**src/rtl/fp_pkg.sv**
```systemverilog
// rtl/fp_pkg.sv - shared FP32 multiplier datapath constants and types
package fp_pkg;
    localparam int WIDTH      = 32;
    localparam int EXP_WIDTH  = 8;
    localparam int SIG_WIDTH  = 23;
    localparam int BIAS       = 127;
    localparam int PROD_WIDTH = 2 * (SIG_WIDTH + 1);
    localparam int EXPI_WIDTH = EXP_WIDTH + 2;
    localparam int EXP_MAX    = 2 * BIAS + 1;

    localparam logic [1:0] RND_RNE = 2'b00;
    localparam logic [1:0] RND_RTZ = 2'b01;
    localparam logic [1:0] RND_RUP = 2'b10;
    localparam logic [1:0] RND_RDN = 2'b11;

    localparam logic [WIDTH-1:0] QNAN       = 32'h7FC00000;
    localparam logic [WIDTH-2:0] MAX_FINITE = 31'h7F7FFFFF;

    typedef struct packed {
        logic                  sign;
        logic [EXPI_WIDTH-1:0] e;
        logic [SIG_WIDTH-1:0]  frac;
        logic                  g;
        logic                  s;
        logic [1:0]            rnd;
        logic                  nan;
        logic                  inf;
        logic                  zero;
    } norm_t;
endpackage

```
**src/rtl/fp_round_inc.sv**
```systemverilog
// rtl/fp_round_inc.sv - rounding increment decision for all four rounding modes
module fp_round_inc
    import fp_pkg::*;
(
    input  logic [1:0] rnd,
    input  logic       sign,
    input  logic       lsb,
    input  logic       g,
    input  logic       s,
    output logic       inc
);

    always_comb begin
        inc = 1'b0;
        case (rnd)
            RND_RNE: inc = g & (s | lsb);
            RND_RTZ: inc = 1'b0;
            RND_RUP: inc = !sign & (g | s);
            RND_RDN: inc = sign & (g | s);
            default: inc = 1'b0;
        endcase
    end

endmodule

```
**src/rtl/fp_mult_norm_round.sv**
```systemverilog
// rtl/fp_mult_norm_round.sv - FP32 multiplier normalize/round stage, 2-deep pipeline
module fp_mult_norm_round
    import fp_pkg::*;
(
    input  logic                  clk,
    input  logic                  rst,
    input  logic                  in_valid,
    output logic                  in_ready,
    input  logic                  in_sign,
    input  logic [EXPI_WIDTH-1:0] in_exp,
    input  logic [PROD_WIDTH-1:0] in_sig,
    input  logic                  in_nan,
    input  logic                  in_inf,
    input  logic                  in_zero,
    input  logic [1:0]            rnd,
    output logic                  out_valid,
    input  logic                  out_ready,
    output logic [WIDTH-1:0]      result,
    output logic                  overflow,
    output logic                  underflow,
    output logic                  inexact
);

    localparam logic [WIDTH-2:0]      INF_MAG = {{EXP_WIDTH{1'b1}}, {SIG_WIDTH{1'b0}}};
    localparam logic [EXPI_WIDTH-1:0] E_OVF   = EXPI_WIDTH'(EXP_MAX);

    logic                  en;
    logic                  s1_valid;
    norm_t                 s1, s1_nxt;
    logic [PROD_WIDTH-2:0] nsig;

    logic                  inc, carry;
    logic [SIG_WIDTH-1:0]  frac_r;
    logic [EXPI_WIDTH-1:0] e_r;
    logic [WIDTH-1:0]      res_nxt;
    logic                  ovf_nxt, unf_nxt, inx_nxt;

    assign en       = !out_valid || out_ready;
    assign in_ready = en;

    // A product in [2,4) is shifted right one place; aligning it here keeps a single slice below.
    always_comb begin
        nsig         = in_sig[PROD_WIDTH-1] ? in_sig[PROD_WIDTH-2:0]
                                            : {in_sig[PROD_WIDTH-3:0], 1'b0};
        s1_nxt.sign  = in_sign;
        s1_nxt.e     = in_exp + {{(EXPI_WIDTH-1){1'b0}}, in_sig[PROD_WIDTH-1]};
        s1_nxt.frac  = nsig[PROD_WIDTH-2 -: SIG_WIDTH];
        s1_nxt.g     = nsig[PROD_WIDTH-2-SIG_WIDTH];
        s1_nxt.s     = |nsig[PROD_WIDTH-3-SIG_WIDTH:0];
        s1_nxt.rnd   = rnd;
        s1_nxt.nan   = in_nan;
        s1_nxt.inf   = in_inf;
        s1_nxt.zero  = in_zero;
    end

    fp_round_inc u_round_inc (
        .rnd  (s1.rnd),
        .sign (s1.sign),
        .lsb  (s1.frac[0]),
        .g    (s1.g),
        .s    (s1.s),
        .inc  (inc)
    );

    always_comb begin
        {carry, frac_r} = {1'b0, s1.frac} + {{SIG_WIDTH{1'b0}}, inc};
        e_r     = s1.e + {{(EXPI_WIDTH-1){1'b0}}, carry};
        res_nxt = {s1.sign, e_r[EXP_WIDTH-1:0], frac_r};
        ovf_nxt = 1'b0;
        unf_nxt = 1'b0;
        inx_nxt = s1.g | s1.s;
        if (s1.nan) begin
            res_nxt = QNAN;
            inx_nxt = 1'b0;
        end else if (s1.inf) begin
            res_nxt = {s1.sign, INF_MAG};
            inx_nxt = 1'b0;
        end else if (s1.zero) begin
            res_nxt = {s1.sign, {(WIDTH-1){1'b0}}};
            inx_nxt = 1'b0;
        end else if (s1.e[EXPI_WIDTH-1] || s1.e == '0) begin
            // Underflow judged on the pre-round exponent: no rounding up into the normal range.
            res_nxt = {s1.sign, {(WIDTH-1){1'b0}}};
            unf_nxt = 1'b1;
            inx_nxt = 1'b1;
        end else if (!e_r[EXPI_WIDTH-1] && e_r >= E_OVF) begin
            ovf_nxt = 1'b1;
            inx_nxt = 1'b1;
            case (s1.rnd)
                RND_RNE: res_nxt = {s1.sign, INF_MAG};
                RND_RTZ: res_nxt = {s1.sign, MAX_FINITE};
                RND_RUP: res_nxt = {s1.sign, s1.sign ? MAX_FINITE : INF_MAG};
                default: res_nxt = {s1.sign, s1.sign ? INF_MAG : MAX_FINITE};
            endcase
        end
    end

    always_ff @(posedge clk or posedge rst) begin
        if (rst) begin
            s1_valid  <= 1'b0;
            s1        <= '0;
            out_valid <= 1'b0;
            result    <= '0;
            overflow  <= 1'b0;
            underflow <= 1'b0;
            inexact   <= 1'b0;
        end else if (en) begin
            s1_valid  <= in_valid;
            s1        <= s1_nxt;
            out_valid <= s1_valid;
            result    <= res_nxt;
            overflow  <= ovf_nxt;
            underflow <= unf_nxt;
            inexact   <= inx_nxt;
        end
    end

endmodule
```
**config.mk**
```make
export PLATFORM = ihp-sg13g2
export DESIGN_NAME = fp_mult_norm_round
export DESIGN_NICKNAME = d
export VERILOG_FILES = /design/src/rtl/fp_pkg.sv /design/src/rtl/fp_round_inc.sv /design/src/rtl/fp_mult_norm_round.sv
export SDC_FILE = /design/constraint.sdc
export NUM_CORES = 1
export LEC_CHECK = 0
export ABC_AREA = 1
export BUFFER_PORTS_ARGS = -buffer_cell sg13g2_buf_2
export CAP_MARGIN = 20
export CORE_AREA = 18 18 119 196
export CTS_BUF_LIST = sg13g2_buf_8
export CTS_CLUSTER_SIZE = 4
export DETAILED_ROUTE_END_ITERATION = 8
export DIE_AREA = 0 0 137 214
export GPL_TIMING_DRIVEN = 1
export PLACE_DENSITY_LB_ADDON = 0.12
export SYNTH_ARGS = -nofsm -noshare
export SYNTH_HDL_FRONTEND = slang
export SYNTH_SLANG_ARGS = --single-unit
```
**constraint.sdc**
```tcl
create_clock -name clk -period 5.5 [get_ports clk]
set_input_delay 0.55 -clock clk [delete_from_list [all_inputs] [get_ports clk]]
set_output_delay 0.55 -clock clk [all_outputs]
set_load 0.03 [all_outputs]
```
# Word level (Yosys, flattened, before mapping)
# Cells that the tools add are included.
dict set report totals {
  output_inout_bits 37
  regBits 78
  inputBits 68
}
dict set report classes {
  n_eq_ne 3
  muxes 24
  n_lt_le_gt_ge 1
  bitwise_logic 5
  n_addsub 3
  n_reduce_logical 9
}
# operator n
set ops {}
lappend ops {{2-to-1 mux 31 bit} 4}
lappend ops {{case mux 24 bit (3 select lines)} 1}
lappend ops {{2-to-1 mux 24 bit} 2}
lappend ops {{2-to-1 mux 47 bit} 1}
lappend ops {{2-to-1 mux 32 bit} 1}
lappend ops {{adder 23 x 1 -> 24 bit} 1}
lappend ops {{OR reduction 23 bit} 1}
lappend ops {{adder 10 x 1 -> 10 bit} 2}
lappend ops {{2-to-1 mux 1 bit} 14}
lappend ops {{>= comparator 10 x 8 -> 1 bit (second input constant)} 1}
lappend ops {{logical NOT 10 bit} 1}
lappend ops {{equality test 2 bit (second input constant)} 2}
lappend ops {{case mux 1 bit (4 select lines)} 1}
lappend ops {{bitwise AND 1 bit} 3}
lappend ops {{logical NOT 1 bit} 3}
lappend ops {{equality test 2 x 1 -> 1 bit (second input constant)} 1}
lappend ops {{logical NOT 2 bit} 1}
lappend ops {{logical OR 1 bit} 2}
lappend ops {{bitwise OR 1 bit} 2}
lappend ops {{logical AND 1 bit} 1}

# Longest topological paths before layout
dict set report logic_depth {
  word_depth 12
  mapped_depth 24
  mapped_depth_nobuf 23
}

# Cells and area by module
# A second synthesis with hierarchy kept.
dict set report hier_totals {
  cells_unflattened 530
  area_unflattened_um2 7810.0
}
# mod cells_per_inst seq_area_each_um2 area_each_um2 n_inst
set modules_own_cells {}
lappend modules_own_cells {fp_mult_norm_round 522 3821.1 7724.8 1}
lappend modules_own_cells {fp_round_inc 8 0.0 85.3 1}

# Worst setup path after synthesis
# Ideal clock, no wire load.
dict set report synth_path {
  kind {reg2reg}
  start {register s1[40] in the netlist's numbering}
  end {register result[16]}
  path_buffers 2
  t_arrival_ps 2787
  slack_ps 2583
  stages_incl_launch_ff 22
  synth_period_minus_slack_ps 2917
  setup_ps 130
  cell_sequence {dfrbpq_1 > nand2_2 > xnor2_1 > nor2_2 > nand4_1 > nor3_2 > nand4_1 > nor3_2 > nand4_1 > nor3_2 > nand4_1 > nor3_2 > nand4_1 > nor3_2 > nand4_1 > nand2_2 > nand2_2 > buf_8 > buf_2 > o21ai_1 > nand2_2 > o21ai_1}
}
dict set report synth_via {
  elab_chain_len 12
}
# element line_no
set synth_lines {}
lappend synth_lines {{start: declaration} fp_mult_norm_round.sv:29} ;# norm_t s1, s1_nxt;
lappend synth_lines {{start signal: assignment} fp_mult_norm_round.sv:109} ;# s1 <= s1_nxt;
lappend synth_lines {{logical NOT 1 bit} fp_round_inc.sv:18} ;# RND_RUP: inc = !sign & (g | s);
lappend synth_lines {{bitwise AND 1 bit} fp_round_inc.sv:18}
lappend synth_lines {{case mux 1 bit (4 select lines)} fp_round_inc.sv:15} ;# case (rnd)
lappend synth_lines {{adder 23 x 1 -> 24 bit} fp_mult_norm_round.sv:66} ;# {carry, frac_r} = {1'b0, s1.frac} + {{SIG_WIDTH{1'b0}}, inc};
lappend synth_lines {{adder 10 x 1 -> 10 bit} fp_mult_norm_round.sv:67} ;# e_r = s1.e + {{(EXPI_WIDTH-1){1'b0}}, carry};
lappend synth_lines {{>= comparator 10 x 8 -> 1 bit / logical NOT 1 bit (equally long branches)} fp_mult_norm_round.sv:86} ;# end else if (!e_r[EXPI_WIDTH-1] && e_r >= E_OVF) begin
lappend synth_lines {{logical AND 1 bit} fp_mult_norm_round.sv:86}
lappend synth_lines {{2-to-1 mux 31 bit (*)} fp_mult_norm_round.sv:86}
lappend synth_lines {{2-to-1 mux 31 bit (*)} fp_mult_norm_round.sv:81} ;# end else if (s1.e[EXPI_WIDTH-1] || s1.e == '0) begin
lappend synth_lines {{2-to-1 mux 31 bit (*)} fp_mult_norm_round.sv:78} ;# end else if (s1.zero) begin
lappend synth_lines {{2-to-1 mux 31 bit (*)} fp_mult_norm_round.sv:75} ;# end else if (s1.inf) begin
lappend synth_lines {{2-to-1 mux 32 bit (*)} fp_mult_norm_round.sv:72} ;# if (s1.nan) begin
lappend synth_lines {{end signal: assignment} fp_mult_norm_round.sv:111} ;# result <= res_nxt;
lappend synth_lines {{end: declaration} fp_mult_norm_round.sv:18} ;# output logic [WIDTH-1:0] result,
# Mark *: on every way between the ends. The rest lies on a longest branch, timed or not.
# A chain may end at the register's enable or synchronous reset.

# Worst setup path after layout
dict set report layout_path {
  start {register s1[40] in the netlist's numbering}
  end {register result[2]}
}
# The elaborated chain is that of the path after synthesis.

==> impl_metrics.json <==
{
  "cts-htree-levels": 4,
  "cts_buffers": 17,
  "placement.setup.worst_slack_ns": 1.83,
  "holdCritPathClass": "reg -> reg",
  "grt_overflow": 0,
  "required_ns": 5.60,
  "detail_route.iter0.violations": 215,
  "die_h_um": 214,
  "ys.warnings.count": 1,
  "maxSlewViolCount": 0,
  "ctsLongestPathBuffers": 2,
  "tightest_slew_ns": 0.310,
  "cts_setup_buffers": 0,
  "wl_per_cell_um": 23.6,
  "post-route-worst-setup-slack_ns": 1.87,
  "timing.slew.headroom_pct": 87.6,
  "port_buffers": 104,
  "final-hold-violation-count": 0,
  "die_footprint_sq_um": 29300,
  "worst-endpoint-arrival_ns": 3.73,
  "synthFlopType": "dfrbpq_1",
  "yosys.cell_types.count": 27,
  "dr_total_vias": 3806,
  "nNetsFinal": 743,
  "clock-root-buffer": "buf_8",
  "netlist.area_leader.share_pct": 49.3,
  "synth.most_common_cell": "inv_1",
  "cap_violations": 0,
  "vias_in_the_first_global_route": 3915,
  "dpl.hpwl_mm": 13.2,
  "post_synth_most_frequent_cells": "inv_1 (99), dfrbpq_1 (78), o21ai_1 (69)",
  "drt_wl_total_mm": 15.9,
  "clkTransAtPathRegs_ns": 0.03,
  "failing_checks": "max-fanout violations",
  "critical_path.max_fanout": 8,
  "critPathLaunchType": "register",
  "grt_util_all_layers_pct": 7.73,
  "vias_per_cell": 5.64,
  "start_util_pct": 44.5,
  "synth_area_leader_cell": "dfrbpq_1",
  "fin_total_pwr_uw": 1460,
  "drc": 0,
  "fin_setup_tns_ns": 0,
  "fin_area_sq_um": 9130,
  "final.fill_count": 1026,
  "finalWeightedCongestion": 0.610,
  "clkSinkCount": 78,
  "core_sq_um": 17400,
  "area.sequential_sq_um": 3820,
  "outcome": "finished, violations left",
  "antenna_cells": 0,
  "timing.setup.critical_path_class": "reg -> reg",
  "syn_to_final_growth_pct": 17.7,
  "lkg_pwr_uw": 0.566,
  "netlist_area_sq_um": 7750,
  "synthTopCellsByArea": "dfrbpq_1 (49%), o21ai_1 (8.1%), inv_1 (6.9%)",
  "grt_pass1_wl_mm": 25.3,
  "setup_repair_after_global_routing_missed_its_margin": "false",
  "yosysSeqAreaShare_pct": 49.3,
  "metal4RoutedLength_um": 496,
  "grt_start_max_net_pins": 17,
  "syn_inst": 536,
  "setup-violations-final": 0,
  "multi_input_area_sq_um": 3110,
  "drv_fanout": 1,
  "finalCritPeriodShare_pct": 66.0,
  "hold_buffers_post_cts": 0,
  "drtAntennaViolNets": 0,
  "die_x_um": 137,
  "syn-mean-instance-area_sq_um": 14.5,
  "post_route_utilization_pct": 52.3,
  "placement_rows": 46,
  "synthesis.nets": 604,
  "critPathCaptureType": "register",
  "ios": 105,
  "power.density_nw_per_um2": 160,
  "tritoncts": "built",
  "worst_skew_pair.late_latency_ns": 0.23,
  "placed_cell_area_sq_um": 8710,
  "detail_route.wirelength.metal2_mm": 9.11,
  "drive_above_1_share_pct": 23.4,
  "antenna_found_initial": 0,
  "maxClockFrequency_mhz": 275,
  "synth.ff_latch_count": 78,
  "taps": 0,
  "period_minus_slack_ns": 3.63,
  "finalClockSkew_ns": 0.00814,
  "detail_route.first_pass.iterations": 4,
  "routed-wl-metal3_mm": 6.32,
  "cts-resized-gates": 0,
  "worst_ir_drop_vdd_v": 0.00382
}
## cell type report
class / instances / share of cell area (%)
Clock buffer: 17 / 4.39
Clock inverter: 2 / 0.119
Inverter: 101 / 6.10
Multi-Input combinational cell: 334 / 34.1
Sequential cell: 78 / 41.9
Timing Repair Buffer: 143 / 13.4
## cells in the final DEF (no fill, tap or decap), drive strengths merged, types with 11 or more instances in the layout
master	n
a21oi	35
a22oi	24
buf	160
dfrbpq	78
inv	103
nand2	88
nand3	16
nand4	11
nor2	47
nor3	12
o21ai	69
xnor2	11
## metrics by stage
step           std cells  hold WS [ns]
2_1_floorplan        536         0.266
3_3_place_gp         656         0.274
3_5_place_dp         656         0.280
4_1_cts              675         0.289
5_1_grt              675         0.309
6_report             675         0.287
## worst paths after layout
| kind | slack [ns] | to | start | cells past startpoint |
|---|---|---|---|---|
| max | 1.87 | result[2]$_DFFE_PP0P_ | s1[40]$_DFFE_PP0P_ | 22 |
| min | 0.29 | out_valid$_DFFE_PP0P_ | s1_valid$_DFFE_PP0P_ | 2 |
| max reg2reg | 1.87 | result[2]$_DFFE_PP0P_ | s1[40]$_DFFE_PP0P_ | 22 |
| min reg2reg | 0.29 | out_valid$_DFFE_PP0P_ | s1_valid$_DFFE_PP0P_ | 2 |
| max in group asynchronous | 4.05 | result[7]$_DFFE_PP0P_ | rst | 5 |
| min in group asynchronous | 0.70 | s1[29]$_DFFE_PP0P_ | rst | 2 |
## state kept, by name, indices dropped and copies added, names as in the netlist
register   cells
s1_valid       1
underflow      1
overflow       1
s1            41
inexact        1
result        32
out_valid      1
## logic make-up (layout without fill, tap and decap cells)
logic type,count (synthesis),after routing,share of synthesized area [%]
buffers and inverters,124,263,10.6
AOI/OAI and AO/OA,128,128,15.5
and+or+nand+nor,190,190,21.4
xor gates and xnor gates,12,12,2.25
muxes,4,4,0.959
DFF,78,78,49.3
## power breakdown
| part | internal (uW) | total, uW | switching, uW |
|---|---|---|---|
| clock | 226 | 370 | 144 |
| sequential | 842 | 870 | 28.1 |
| combinational | 78.9 | 219 | 140 |
## critical path, stage by stage, from the launching register on
cell,delay (ns)
dfrbpq_1,0.20
nand2_2,0.05
xnor2_1,0.15
nor2_2,0.11
nand4_1,0.18
nor3_2,0.19
nand4_1,0.22
nor3_2,0.20
nand4_1,0.25
nor3_2,0.21
nand4_1,0.27
nor3_2,0.18
nand4_1,0.20
nor3_2,0.18
nor2_1,0.10
nand2_2,0.04
nand2_2,0.07
nand3_1,0.08
inv_2,0.04
nor2_2,0.18
buf_1,0.26
nand2_2,0.08
o21ai_1,0.05
## layer usage
| layer | GRT usage, % | share of wire, % |
|---|---|---|
| Metal2 | 21.7 | 57 |
| Metal4 | 0 | 3.1 |
| Metal3 | 10.7 | 40 |
| Metal5 | 0 | 0 |
(Power assumes the default switching activity.)
